File: src/rtl/alu_pkg.sv
// Shared constants for the ALU result display: segment patterns, digit codes,
// flag bit positions and default scan/blink dividers.
package alu_pkg;

    localparam int REFRESH_DIV_DEF = 50000;
    localparam int BLINK_DIV_DEF   = 250;

    localparam int FLAG_Z = 0;
    localparam int FLAG_N = 1;
    localparam int FLAG_C = 2;
    localparam int FLAG_V = 3;

    // active-low gfedcba
    localparam logic [6:0] SEG_0     = 7'b1000000;
    localparam logic [6:0] SEG_1     = 7'b1111001;
    localparam logic [6:0] SEG_2     = 7'b0100100;
    localparam logic [6:0] SEG_3     = 7'b0110000;
    localparam logic [6:0] SEG_4     = 7'b0011001;
    localparam logic [6:0] SEG_5     = 7'b0010010;
    localparam logic [6:0] SEG_6     = 7'b0000010;
    localparam logic [6:0] SEG_7     = 7'b1111000;
    localparam logic [6:0] SEG_8     = 7'b0000000;
    localparam logic [6:0] SEG_9     = 7'b0010000;
    localparam logic [6:0] SEG_DASH  = 7'b0111111;
    localparam logic [6:0] SEG_BLANK = 7'b1111111;

    localparam logic [3:0] CODE_DASH  = 4'hA;
    localparam logic [3:0] CODE_BLANK = 4'hF;

    typedef enum logic {
        DIG_UNITS = 1'b0,
        DIG_LEFT  = 1'b1
    } dig_sel_t;

    // magnitude of a 4-bit two's complement value; -8 maps to 8
    function automatic logic [3:0] abs4(input logic [3:0] v);
        return v[3] ? (~v + 4'd1) : v;
    endfunction

endpackage

File: src/rtl/bin_a_7seg.sv
// Digit code to active-low 7-segment pattern; codes 0-9 are decimal digits,
// CODE_DASH gives a minus sign and anything else is blank.
module bin_a_7seg
    import alu_pkg::*;
(
    input  logic [3:0] code,
    output logic [6:0] seg
);

    always_comb begin
        seg = SEG_BLANK;
        case (code)
            4'd0:      seg = SEG_0;
            4'd1:      seg = SEG_1;
            4'd2:      seg = SEG_2;
            4'd3:      seg = SEG_3;
            4'd4:      seg = SEG_4;
            4'd5:      seg = SEG_5;
            4'd6:      seg = SEG_6;
            4'd7:      seg = SEG_7;
            4'd8:      seg = SEG_8;
            4'd9:      seg = SEG_9;
            CODE_DASH: seg = SEG_DASH;
            default:   seg = SEG_BLANK;
        endcase
    end

endmodule

File: src/rtl/visualizador_resultado.sv
// Holds the ALU result/flags and shows them on a two-digit multiplexed
// 7-segment display plus four flag LEDs with a blinking overflow LED.
//
// digit select state | meaning
// DIG_UNITS          | units digit anode active (an_o = 10)
// DIG_LEFT           | left digit anode active (an_o = 01)
module visualizador_resultado
    import alu_pkg::*;
#(
    parameter int REFRESH_DIV = REFRESH_DIV_DEF,
    parameter int BLINK_DIV   = BLINK_DIV_DEF
) (
    input  logic       clk,
    input  logic       rst_n,
    input  logic       load_i,
    input  logic [3:0] y_i,
    input  logic       z_i,
    input  logic       n_i,
    input  logic       c_i,
    input  logic       v_i,
    input  logic       signed_mode_i,
    output logic [6:0] seg_o,
    output logic [1:0] an_o,
    output logic [3:0] led_o,
    output logic       valid_o
);

    localparam int RW = (REFRESH_DIV > 1) ? $clog2(REFRESH_DIV) : 1;
    localparam int BW = (BLINK_DIV > 1) ? $clog2(BLINK_DIV) : 1;
    localparam logic [RW-1:0] REFRESH_LAST = RW'(REFRESH_DIV - 1);
    localparam logic [BW-1:0] BLINK_LAST   = BW'(BLINK_DIV - 1);

    logic [3:0]    y_q;
    logic [3:0]    flags_q;
    logic          valid_q;
    logic [RW-1:0] refresh_q;
    logic          tick;
    logic [BW-1:0] blink_q;
    logic          phase_q;
    dig_sel_t      sel_q;
    dig_sel_t      sel_d;

    logic [3:0]    mag;
    logic [3:0]    units_code;
    logic [3:0]    left_code;
    logic [3:0]    code;
    logic [6:0]    seg_d;
    logic [1:0]    an_d;
    logic [3:0]    led_d;

    // capture registers; load_i is level-sampled, no clear besides reset
    always_ff @(posedge clk or negedge rst_n) begin
        if (!rst_n) begin
            y_q     <= 4'd0;
            flags_q <= 4'd0;
            valid_q <= 1'b0;
        end else if (load_i) begin
            y_q     <= y_i;
            flags_q <= {v_i, c_i, n_i, z_i};
            valid_q <= 1'b1;
        end
    end

    assign tick = (refresh_q == REFRESH_LAST);

    always_ff @(posedge clk or negedge rst_n) begin
        if (!rst_n) begin
            refresh_q <= '0;
        end else if (tick) begin
            refresh_q <= '0;
        end else begin
            refresh_q <= refresh_q + 1'b1;
        end
    end

    always_ff @(posedge clk or negedge rst_n) begin
        if (!rst_n) begin
            sel_q <= DIG_UNITS;
        end else begin
            sel_q <= sel_d;
        end
    end

    always_comb begin
        sel_d = sel_q;
        if (tick) begin
            sel_d = (sel_q == DIG_UNITS) ? DIG_LEFT : DIG_UNITS;
        end
    end

    // an overflow capture restarts the blink half-period with the LED lit
    always_ff @(posedge clk or negedge rst_n) begin
        if (!rst_n) begin
            blink_q <= '0;
            phase_q <= 1'b1;
        end else if (load_i && v_i) begin
            blink_q <= '0;
            phase_q <= 1'b1;
        end else if (tick) begin
            if (blink_q == BLINK_LAST) begin
                blink_q <= '0;
                phase_q <= ~phase_q;
            end else begin
                blink_q <= blink_q + 1'b1;
            end
        end
    end

    always_comb begin
        mag        = abs4(y_q);
        units_code = y_q;
        left_code  = CODE_BLANK;
        if (signed_mode_i) begin
            units_code = mag;
            left_code  = y_q[3] ? CODE_DASH : CODE_BLANK;
        end else if (y_q >= 4'd10) begin
            units_code = y_q - 4'd10;
            left_code  = 4'd1;
        end
        if (!valid_q) begin
            code = CODE_DASH;
        end else if (sel_q == DIG_LEFT) begin
            code = left_code;
        end else begin
            code = units_code;
        end
    end

    bin_a_7seg u_bin_a_7seg (
        .code (code),
        .seg  (seg_d)
    );

    always_comb begin
        an_d  = (sel_q == DIG_LEFT) ? 2'b01 : 2'b10;
        led_d = {flags_q[FLAG_V] & phase_q, flags_q[FLAG_C],
                 flags_q[FLAG_N], flags_q[FLAG_Z]};
    end

    always_ff @(posedge clk or negedge rst_n) begin
        if (!rst_n) begin
            seg_o <= SEG_BLANK;
            an_o  <= 2'b11;
            led_o <= 4'd0;
        end else begin
            seg_o <= seg_d;
            an_o  <= an_d;
            led_o <= led_d;
        end
    end

    assign valid_o = valid_q;

endmodule

File: config.mk
export PLATFORM = asap7
export DESIGN_NAME = visualizador_resultado
export DESIGN_NICKNAME = d
export VERILOG_FILES = /design/src/rtl/alu_pkg.sv /design/src/rtl/bin_a_7seg.sv /design/src/rtl/visualizador_resultado.sv
export SDC_FILE = /design/constraint.sdc
export NUM_CORES = 1
export LEC_CHECK = 0
export BUFFER_PORTS_ARGS = -buffer_cell BUFx2_ASAP7_75t_R
export CAP_MARGIN = 20
export CORE_UTILIZATION = 40
export CORNER = TC
export CTS_CLUSTER_SIZE = 10
export DETAILED_ROUTE_END_ITERATION = 8
export GPL_TIMING_DRIVEN = 0
export SYNTH_ARGS = -nofsm -noshare
export SYNTH_HDL_FRONTEND = slang
export SYNTH_HIERARCHICAL = 1
export SYNTH_MINIMUM_KEEP_SIZE = 0
export SYNTH_SLANG_ARGS = --single-unit
File: constraint.sdc
# times in ps, capacitances in fF
create_clock -name clk -period 662 [get_ports clk]
set_clock_uncertainty 20 [all_clocks]
set_input_delay 132.4 -clock clk [delete_from_list [all_inputs] [get_ports clk]]
set_output_delay 132.4 -clock clk [all_outputs]
set_load 1 [all_outputs]
==> results of run 1 <==
## stage by stage
| stage | worst slack, ps | hold slack (ps) | power [mW] |
|---|---|---|---|
| 3_3_place_gp | 263 | 34.5 | 0.101 |
| 4_1_cts | 279 | 33.2 | 0.143 |
| 6_report | 279 | 32.7 | 0.141 |
| 5_1_grt | 271 | 35.2 | 0.147 |
| 2_1_floorplan | 276 | 33.2 | 0.0924 |
| 3_5_place_dp | 263 | 34.8 | 0.101 |
## registers in the layout (all words and copies together) (netlist names), 2 cells and up
name,count
an_o,2
blink_q,8
seg_o,7
led_o,4
flags_q,4
y_q,4
refresh_q,16
## power groups by stage
stage | logic [mW] | registers (mW) | clock network [mW]
2_1_floorplan | 0.0241 | 0.0682 | 0
3_3_place_gp | 0.0323 | 0.0684 | 0
3_5_place_dp | 0.0326 | 0.0685 | 0
4_1_cts | 0.0326 | 0.0662 | 0.0441
5_1_grt | 0.0345 | 0.0664 | 0.0462
6_report | 0.0324 | 0.0662 | 0.0429
## layer usage
layer	share of wire	routed length [µm]	vias up	global-route usage
M6	0	0	0	0
M1	-	-	940	-
M3	0.48	278	75	0.106
M2	0.43	249	1352	0.129
M4	0.055	32	18	0.0158
M5	0.031	18	0	0.0206
M7	0	0	-	0
## critical path, stage by stage (launching register included)
cell and delay (ps):
DFFASRHQNx1 85, OR4x1 47, BUFx6f 24, OR4x1 38, OR5x1 67, BUFx6f 34
NAND2x2 11, AND4x2 36
## area by class of cell
cell class              instances  area [µm²]
tie cells                      48        2.10
clock buffers                   6       0.539
plain buffers                  13        1.24
multi-input cells             147        15.4
fillers                       496        47.1
well taps                      70        2.04
flip-flops and latches         48        18.2
inverters                      43        1.88
clock inverters                 2       0.175
repair buffers                 23        1.68
## final timing paths
kind / from / to / slack [ps]
worst max-delay path: refresh_q[0]$_DFF_PN0_ / blink_q[4]$_DFFE_PN0P_ / 279
worst max register to register: refresh_q[0]$_DFF_PN0_ / blink_q[4]$_DFFE_PN0P_ / 279
min in group asynchronous: rst_n / refresh_q[7]$_DFF_PN0_ / 94
worst min-delay path: flags_q[1]$_DFFE_PN0P_ / led_o[1]$_DFF_PN0_ / 33
worst min register to register: flags_q[1]$_DFFE_PN0P_ / led_o[1]$_DFF_PN0_ / 33
max in group asynchronous: rst_n / an_o[1]$_DFF_PN1_ / 434
## synth_stat cells (all sizes together)
library cell / instances / share of area
NOR2: 14 / 0.033
OAI22: 2 / 0.0079
AND2: 9 / 0.021
NAND2: 11 / 0.028
OR5: 2 / 0.0063
AO221: 4 / 0.016
OA21: 6 / 0.017
AND3: 11 / 0.026
NOR3: 1 / 0.0044
AND5: 1 / 0.0032
AOI211: 1 / 0.0048
AND4: 4 / 0.012
AOI221: 1 / 0.0056
DFFASRHQN: 48 / 0.50
XOR2: 3 / 0.013
XNOR2: 7 / 0.031
AOI21: 3 / 0.0095
AOI22: 1 / 0.0040
OA211: 4 / 0.013
INV: 43 / 0.051
OR2: 8 / 0.021
TIEHI: 1 / 0.0012
OR4: 9 / 0.025
NAND3: 1 / 0.0044
BUF: 13 / 0.034
AO21: 22 / 0.052
AO32: 1 / 0.0032
OR3: 12 / 0.029
OAI21: 7 / 0.022
AO22: 2 / 0.0071
## cell families after synthesis
family / after synthesis / share of synthesized area
simple gates: 83 / 0.213
buf+inv: 56 / 0.0849
compound gates: 54 / 0.162
flops: 48 / 0.495
xor+xnor: 10 / 0.0436
other cells: 1 / 0.00119
==> metrics.md, run 1 <==
| Metric | Value |
|---|---|
| Syn Area/Cell | `0.146 µm²` |
| Post-route ant nets | `0` |
| I/O pin count | `26` |
| Switch Pwr | `0.0479 mW` |
| Starting Density | `0.407` |
| Crit-path max FO | `10` |
| Placed Area | `42.5 µm²` |
| Die area | `134 µm²` |
| Final Non-Filler Cells | `400` |
| Netlist cell types | `34` |
| Post_cts resized | `0` |
| Core area | `90.3 µm²` |
| Synth Cell Area | `36.8 µm²` |
| LEAKAGE | `29.0 nW` |
| Residual DRC count | `0` |
| Synth warn | `33` |
| DRT iter0 DRCs | `49` |
| Final cycle utilization of the critical path | `0.579` |
| Diode count | `0` |
| Detailed Route WL | `578 µm` |
| Setup TNS | `0 ps` |
| Internal power component | `0.0935 mW` |
| Clk pwr share | `0.303` |
| Clk slew on worst S/H paths | `47 ps` |
| Worst-Skew Late Latency | `58 ps` |
| Seq/Total Area, Yosys | `0.495` |
| Achievable Freq | `2610 MHz` |
| Register bit count reported by yosys | `48` |
| Slew headroom | `0.293` |
| DRT Pass-1 Iters | `3` |
| Wire per inst | `1.45 µm` |
| Design area | `43.2 µm²` |
| Clock Sinks | `48` |
| Deepest clock path buffer count | `2` |
| RSZ-0062 raised after global routing | `false` |
| Hpwl dp | `408 µm` |
| Chip Width | `11.6 µm` |
| PwrDens | `3270 nW/µm²` |
| Clock H-tree levels | `2` |
| Cells after DPL | `392` |
| First-pass GRT wire length | `989 µm` |
| Vias in the first global route | `2213` |
| Commonest non-fill, non-tap cells in the layout | `DFFASRHQNx1, TIEHIx1, INVx1` |
| Die Y | `11.6 µm` |
| Final hold violations | `0` |
| Max Cap Viol | `0` |
| CTS tree | `built` |
| # port buffers | `23` |
| Logic pwr share | `0.229` |
| Root Buffer | `BUFx2` |
| Worst Path Required | `681 ps` |
| Std-Cell Rows | `35` |
| Largest net degree at the start of global routing | `49` |
| Cts hold-fix bufs | `0` |
| Class of the tightest hold or removal check | `reg -> reg` |
| Fin util | `0.479` |
| Setup violators final | `0` |
| Fin crit period | `383 ps` |
| GRT Residual Overflow | `0` |
| Worst Tran Pin Value | `226 ps` |
| Detail-routed via count per cell | `5.96` |
| R2R depth | `7` |
| WHS Path Cells | `1` |
| Switching share of power | `0.339` |
| Tot GR Track Use | `0.0550` |
| Area grow syn2layout | `17.7%` |
| Setup bufs post-CTS | `0` |
| CP Launch Type | `flop` |
| Crit path DAT | `402 ps` |
| Synth Instances | `252` |
| Sequential power share | `0.468` |
| Crit. End Element | `flop` |
| Outcome | `finished, final reports clean` |
| Share of cells above drive strength 1 | `0.252` |
| Via Count | `2385` |
| CTS buffer count | `5` |
| Max Transition Viols Final | `0` |
| Worst IR drop on VDD | `0.000875 V` |
| Gpl congestion | `0.522` |
| Layout Nets | `341` |
| Kind of critical path | `reg -> reg` |
Power figures use the tool's default switching activity.
==> run 2: changes to the inputs <==
clock period = 330 ps   (was 662 ps; I/O delays follow)
==> run 2 against run 1 <==
  * Cell area rose by 4.6%
  * Sequential share of layout area down 1.8 points
  * Hold slack got worse by 16 ps
  * Power increased by 100%
  * Flip-flop and latch count is the same
  * Non-clock buffer count rose by 23
  * Critical endpoint unchanged
==> metrics.md, run 2 (same netlist as run 1, synthesis figures left out) <==
| Metric | Value |
|---|---|
| Outcome | `finished, final reports clean` |
| Vias in the first global route | `2216 (+0.14%)` |
| Share of cells above drive strength 1 | `0.303 (+0.0516)` |
| Wire per inst | `1.37 µm (-5.4%)` |
| FF-to-FF End | `blink_q[4]$_DFFE_PN0P_` |
| Fill count | `505 (+1.8%)` |
| R2r startpoint | `refresh_q[1]$_DFF_PN0_` |
| Worst Tran Pin Value | `227 ps (+0.857 ps)` |
| Final hold violations | `0 (unchanged)` |
| Fin crit period | `330 ps (-53.3 ps)` |
| Crit. End Element | `flop` |
| Hold Startpoint | `y_i[0]` |
| Via Count | `2451 (+2.8%)` |
| RSZ-0062 raised after global routing | `true` |
| R2R depth | `7 (unchanged)` |
| Residual DRC count | `0 (unchanged)` |
| Gpl congestion | `0.527 (+0.92%)` |
| First-pass GRT wire length | `974 µm (-1.5%)` |
| GRT Residual Overflow | `0 (unchanged)` |
| Slew headroom | `0.290 (-0.00268)` |
| Diode count | `0 (unchanged)` |
| Hpwl dp | `395 µm (-3.3%)` |
| Largest net degree at the start of global routing | `49 (unchanged)` |
| Logic pwr share | `0.236 (+0.007)` |
| Starting Density | `0.407 (unchanged)` |
| Die Y | `11.6 µm (unchanged)` |
| Post-route setup slack | `0.287 ps (-279 ps)` |
| CTS tree | `built` |
| Worst Path Required | `349 ps (-333 ps)` |
| Sequential power share | `0.466 (-0.002)` |
| Clk pwr share | `0.298 (-0.005)` |
| I/O pin count | `26 (unchanged)` |
| Design area | `45.2 µm² (+4.6%)` |
| Crit path DAT | `349 ps (-54 ps)` |
| Placed Area | `42.5 µm² (unchanged)` |
| Detailed Route WL | `578 µm (unchanged)` |
| Switching share of power | `0.331 (-0.00800)` |
| WHS Path Cells | `3 (+2)` |
| Chip Width | `11.6 µm (unchanged)` |
| Std-Cell Rows | `35 (unchanged)` |
| Class of the tightest hold or removal check | `in -> reg` |
| Kind of critical path | `reg -> reg` |
| DRT iter0 DRCs | `75 (+53%)` |
| Worst IR drop on VDD | `0.00213 V (+140%)` |
| Crit-path max FO | `8 (-2)` |
| Tot GR Track Use | `0.0542 (-0.000742)` |
| Worst-Skew Late Latency | `57 ps (about the same)` |
| Core area | `90.3 µm² (unchanged)` |
| Switch Pwr | `0.0941 mW (+97%)` |
| Max reg flops | `16 (unchanged)` |
| Clk slew on worst S/H paths | `45 ps (-2 ps)` |
| Deepest clock path buffer count | `2 (unchanged)` |
| CTS buffer count | `5 (unchanged)` |
| Achievable Freq | `3030 MHz (+16%)` |
| Layout Nets | `364 (+6.7%)` |
| Clock H-tree levels | `2 (unchanged)` |
| CP Launch Type | `flop` |
| PwrDens | `6300 nW/µm² (+93%)` |
| Root Buffer | `BUFx2` |
| Hold EP | `y_q[0]$_DFFE_PN0P_` |
| # port buffers | `23 (unchanged)` |
| Area grow syn2layout | `23.0%` |
| Clock Sinks | `48 (unchanged)` |
| Die area | `134 µm² (unchanged)` |
| DRT Pass-1 Iters | `4 (+1)` |
| Commonest non-fill, non-tap cells in the layout | `DFFASRHQNx1, TIEHIx1, BUFx2` |
| Post-route ant nets | `0 (unchanged)` |
| Detail-routed via count per cell | `5.79 (-2.8%)` |
| Largest regs | `refresh_q x16, blink_q x8, seg_o x7` |
| Setup violators final | `0 (unchanged)` |
| LEAKAGE | `32.8 nW (+13%)` |
| Max Transition Viols Final | `0 (unchanged)` |
| Fin util | `0.501 (+0.0218)` |
| Post-place setup slack | `-37.1 ps (-300 ps)` |
| FF-to-FF setup slack | `0.3 ps (-279 ps)` |
| Max Cap Viol | `0 (unchanged)` |
| Internal power component | `0.191 mW (+100%)` |
| Final cycle utilization of the critical path | `0.999 (+0.421)` |
| Most flops, register | `refresh_q` |
[run 2: per-layer routing]
metal  up-vias  GRT usage  wire length (µm)
M5           0     0.0203                19
M6           0          0                 0
M2        1358      0.123               229
M1         986          -                 -
M3          92      0.106               288
M7           -          0                 0
M4          15     0.0184                40
[run 2: worst max-delay path by stage]
stage,start,endpoint,depth (start not counted)
after floorplan,refresh_q[0]$_DFF_PN0_,blink_q[4]$_DFFE_PN0P_,7
after global placement,refresh_q[0]$_DFF_PN0_,blink_q[4]$_DFFE_PN0P_,7
after detailed placement,refresh_q[0]$_DFF_PN0_,blink_q[4]$_DFFE_PN0P_,7
after CTS,refresh_q[1]$_DFF_PN0_,blink_q[4]$_DFFE_PN0P_,7
after global routing,refresh_q[1]$_DFF_PN0_,blink_q[4]$_DFFE_PN0P_,7
final,refresh_q[1]$_DFF_PN0_,blink_q[4]$_DFFE_PN0P_,7
[run 2: through the flow]
| step | cells | hold slack, ps | power, mW | TNS [ps] |
|---|---|---|---|---|
| after CTS | 414 | 14.3 | 0.287 | 0 |
| final | 423 | 16.6 | 0.285 | 0 |
| after global routing | 423 | 11.1 | 0.297 | -19.7 |
| after global placement | 392 | 34.9 | 0.202 | -88.0 |
| after detailed placement | 392 | 35.3 | 0.202 | -101 |
| after floorplan | 299 | 19.3 | 0.185 | -22.3 |
[run 2: layout make-up]
cell class                      count  area, µm²  share of cell area
Buffer                             13       1.24              0.0274
Clock buffer                        7      0.612              0.0135
Timing Repair Buffer               46       3.65              0.0806
Inverter                           43       1.90              0.0419
Tie cell                           48       2.10              0.0464
Sequential cell                    48       18.2               0.402
Multi-Input combinational cell    147       15.4               0.341
Tap cell                           70       2.04              0.0451
Clock inverter                      1     0.0875             0.00193
[run 2: worst max-delay path: stages (launching register included)]
cell	delay, ps
DFFASRHQNx1	70
OR4x1	44
BUFx6f	23
OR4x1	33
OR5x1	48
BUFx6f	26
NAND2x2	9
AND4x2	35
[run 2: power by group through the flow]
stage | clock, mW | sequential (mW) | combinational (mW)
2_1_floorplan | 0 | 0.137 | 0.0484
3_3_place_gp | 0 | 0.137 | 0.0647
3_5_place_dp | 0 | 0.137 | 0.0650
4_1_cts | 0.0876 | 0.133 | 0.0665
5_1_grt | 0.0925 | 0.133 | 0.0715
6_report | 0.0849 | 0.133 | 0.0672
[run 2: timing repair]
item,in CTS,in global routing
pin swaps,2,0
setup endpoints to repair,10,7
setup buffers,7,9
hold buffers,7,0
resized for setup,0,1
hold endpoints to repair,7,0
==> run 3: changes to the inputs <==
ABC_AREA = 1   (was not set)
CTS_BUF_LIST = BUFx8_ASAP7_75t_R   (was not set)
==> run 3 against run 2 <==
  * Power rose by 28%
  * Setup slack improved by 13 ps
  * Highest routed layer unchanged
  * Hold slack got worse by 2.4 ps
  * Synthesized cell count rose by 17%
  * Largest cell class is now multi-input combinational cells
  * Fmax rose by 4.1%
  * Clock-buffer cell count fell by 2
  * Core utilization fell by 1.8 points
  * Critical endpoint is now seg_o[3]$_DFF_PN1_
  * Non-clock buffer count fell by 25
==> metrics.md, run 3 <==
| Metric | Value |
|---|---|
| Crit-path max FO | `7 (-1)` |
| Top cells by area, synth | `DFFASRHQNx1, NOR2x1, NAND2x1` |
| Chip Width | `12.1 µm (+4.5%)` |
| Syn Area/Cell | `0.138 µm² (-5.1%)` |
| RSZ-0062 raised after global routing | `false` |
| Area grow syn2layout | `18.4%` |
| WHS Path Cells | `2 (-1)` |
| Slowest CP cell | `DFFASRHQNx1` |
| Share of cells above drive strength 1 | `0.225 (-0.0782)` |
| Worst-Skew Late Latency | `50 ps (-7 ps)` |
| Worst Path Required | `343 ps (-6 ps)` |
| Worst IR drop on VDD | `0.00272 V (+28%)` |
| Deepest clock path buffer count | `2 (unchanged)` |
| Setup violators final | `0 (unchanged)` |
| Outcome | `finished, final reports clean` |
| Post-synth top area share | `0.445 (-0.0496)` |
| Starting Density | `0.407 (about the same)` |
| Die area | `147 µm² (+9.2%)` |
| WHS | `14.3 ps (-2.38 ps)` |
| CTS buffer count | `5 (unchanged)` |
| R2r startpoint | `y_q[1]$_DFFE_PN0P_` |
| Root Buffer | `BUFx8` |
| Post-route setup slack | `13.3 ps (+13.0 ps)` |
| Worst Tran Pin Value | `235 ps (+7.62 ps)` |
| Largest regs | `refresh_q x16, blink_q x8, seg_o x7` |
| Class of the tightest hold or removal check | `in -> reg` |
| Achievable Freq | `3160 MHz (+4.1%)` |
| Post_cts resized | `0 (unchanged)` |
| Leading area contributor after synthesis | `DFFASRHQNx1` |
| Via Count | `2492 (+1.7%)` |
| Crit. End Element | `flop` |
| R2R depth | `10 (+3)` |
| CTS tree | `built` |
| Bufs and invs on worst path | `4 (+2)` |
| Worst path max stage delay | `82 ps (+12 ps)` |
| Top delay family on crit path | `simple AND/OR/NAND/NOR gates` |
| Synth Cell Area | `40.9 µm² (+11%)` |
| Hold Startpoint | `y_i[1]` |
| Residual DRC count | `0 (unchanged)` |
| XOR/XNOR share of the synthesized area | `0.0550 (+0.0113)` |
| Most flops, register | `refresh_q` |
| Setup TNS | `0 ps (unchanged)` |
| Post-synth top flop | `DFFASRHQNx1` |
| Number of cells on the critical path | `10 (+3)` |
| Post-synthesis compound-gate area fraction | `0.166 (+0.00376)` |
| Diode count | `0 (unchanged)` |
| Cts hold-fix bufs | `0 (-7)` |
| Crit path DAT | `330 ps (-19 ps)` |
| Largest net degree at the start of global routing | `49 (unchanged)` |
| Worst-path cell chain | `AND2x2 > OR4x1 > INVx1 > AOI211x1 > BUFx6f > NOR2x2 > INVx2 > OAI21x1 > INVx2 > NAND2x2` |
| Hold EP | `y_q[1]$_DFFE_PN0P_` |
| DRT iter0 DRCs | `62 (-17%)` |
| Commonest non-fill, non-tap cell in the layout | `INVx1` |
| Clock Sinks | `48 (unchanged)` |
| Cells after DPL | `440 (+12%)` |
| Clk slew on worst S/H paths | `20 ps (-25 ps)` |
| Post-synth top cells | `INVx1, DFFASRHQNx1, NOR2x1` |
| Slew headroom | `0.266 (-0.0238)` |
| Core area | `100 µm² (+11%)` |
| Post-synth ARST share | `1.00 (unchanged)` |
| LEAKAGE | `32.7 nW (about the same)` |
| Seq/Total Area, Yosys | `0.445 (-0.0496)` |
| Layout Nets | `389 (+6.9%)` |
| Max reg flops | `16 (unchanged)` |
| Detailed Route WL | `603 µm (+4.3%)` |
| # port buffers | `24 (+4.3%)` |
| First-pass GRT wire length | `1.06 mm (+9.1%)` |
| CP Launch Type | `flop` |
| Commonest non-fill, non-tap cells in the layout | `INVx1, DFFASRHQNx1, TIEHIx1` |
| Max Cap Viol | `0 (unchanged)` |
| Detail-routed via count per cell | `5.51 (-4.9%)` |
| Final hold violations | `0 (unchanged)` |
| Fin crit period | `317 ps (-13.0 ps)` |
| PwrDens | `7550 nW/µm² (+20%)` |
| Die Y | `12.1 µm (+4.5%)` |
| FF-to-FF setup slack | `13 ps (+13 ps)` |
| I/O pin count | `26 (unchanged)` |
| Synth Instances | `295 (+17%)` |
| Clock H-tree levels | `2 (unchanged)` |
| Final Non-Filler Cells | `452 (+6.9%)` |
| Post-place setup slack | `-13.4 ps (+23.7 ps)` |
| DRT Pass-1 Iters | `2 (-2)` |
| FF-to-FF End | `seg_o[3]$_DFF_PN1_` |
| Std-Cell Rows | `37 (+5.7%)` |
| Post-synthesis simple-gate area fraction | `0.255 (+0.0418)` |
| GRT Residual Overflow | `0 (unchanged)` |
| Adder-cell share of the synthesized area | `0 (unchanged)` |
| Netlist cell types | `27 (-21%)` |
| Register bit count reported by yosys | `48 (unchanged)` |
| Most instantiated library cell after synthesis | `INVx1` |
| Vias in the first global route | `2403 (+8.4%)` |
| Gpl congestion | `0.510 (-3.2%)` |
| Max Transition Viols Final | `0 (unchanged)` |
| Final cycle utilization of the critical path | `0.960 (-0.0395)` |
| Largest family of logic cells by synthesized area | `simple AND/OR/NAND/NOR gates` |
| Tot GR Track Use | `0.0533 (-0.000978)` |
| Post-route ant nets | `0 (unchanged)` |
| Most Frequent Cell on Critical Path | `INVx2` |
| Kind of critical path | `reg -> reg` |
| Synth warn | `33 (unchanged)` |
| Hpwl dp | `445 µm (+13%)` |
| Wire per inst | `1.33 µm (-2.4%)` |
run 3: how the worst max path moves through the flow:
stage | from | endpoint | slack (ps)
floorplan | y_q[3]$_DFFE_PN0P_ | seg_o[3]$_DFF_PN1_ | 8
global placement | y_q[3]$_DFFE_PN0P_ | seg_o[3]$_DFF_PN1_ | -11
detailed placement | y_q[3]$_DFFE_PN0P_ | seg_o[3]$_DFF_PN1_ | -13
CTS | y_q[3]$_DFFE_PN0P_ | seg_o[3]$_DFF_PN1_ | 8
global route | y_q[1]$_DFFE_PN0P_ | seg_o[3]$_DFF_PN1_ | 2
finish | y_q[1]$_DFFE_PN0P_ | seg_o[3]$_DFF_PN1_ | 13
run 3: worst register-to-register path: stages, from the launching register on:
cell and delay (ps):
DFFASRHQNx1 82, AND2x2 35, OR4x1 36, INVx1 18, AOI211x1 16, BUFx6f 28
NOR2x2 18, INVx2 11, OAI21x1 15, INVx2 11, NAND2x2 9
run 3: timing repair:
item | CTS | global route
setup endpoints to repair | 5 | 1
setup buffers | 1 | 3
pin swaps | 0 | 0
run 3: where the power goes:
group	total, mW	internal (mW)	switching (mW)
sequential	0.153	0.142	0.0117
combinational	0.0914	0.0402	0.0511
clock	0.120	0.0570	0.0633
total	0.365	0.239	0.126
run 3: kinds of logic after synthesis:
kind of cell,count (synthesis)
other,1
buffers and inverters,62
AO/OA/AOI/OAI,61
flip-flops,48
AND/OR/NAND/NOR,109
XOR/XNOR,14
run 3: area by class of cell:
| cell class | instances | area (µm²) |
|---|---|---|
| inverter | 56 | 2.51 |
| fill | 526 | 52.0 |
| tie | 48 | 2.10 |
| clock inverter | 3 | 0.277 |
| sequential | 48 | 18.2 |
| tap | 74 | 2.16 |
| buffer | 6 | 0.671 |
| timing repair buffer | 28 | 2.16 |
| multi-input combinational | 184 | 19.4 |
| clock buffer | 5 | 0.875 |
run 3: routing by layer:
metal	vias to the layer above	track usage	wire length [µm]	share of wire
M1	1027	-	-	-
M2	1366	0.130	268	0.44
M3	82	0.101	281	0.47
M4	17	0.0157	35	0.058
M5	0	0.0157	17	0.028
M6	0	0	0	0
M7	-	0	0	0
run 3: per-stage QoR:
step | power, mW | util | cell area, µm²
finish | 0.365 | 0.482 | 48.4
global route | 0.379 | 0.482 | 48.4
global placement | 0.245 | 0.467 | 46.8
detailed placement | 0.246 | 0.467 | 46.8
floorplan | 0.226 | - | 42.9
CTS | 0.367 | 0.480 | 48.1
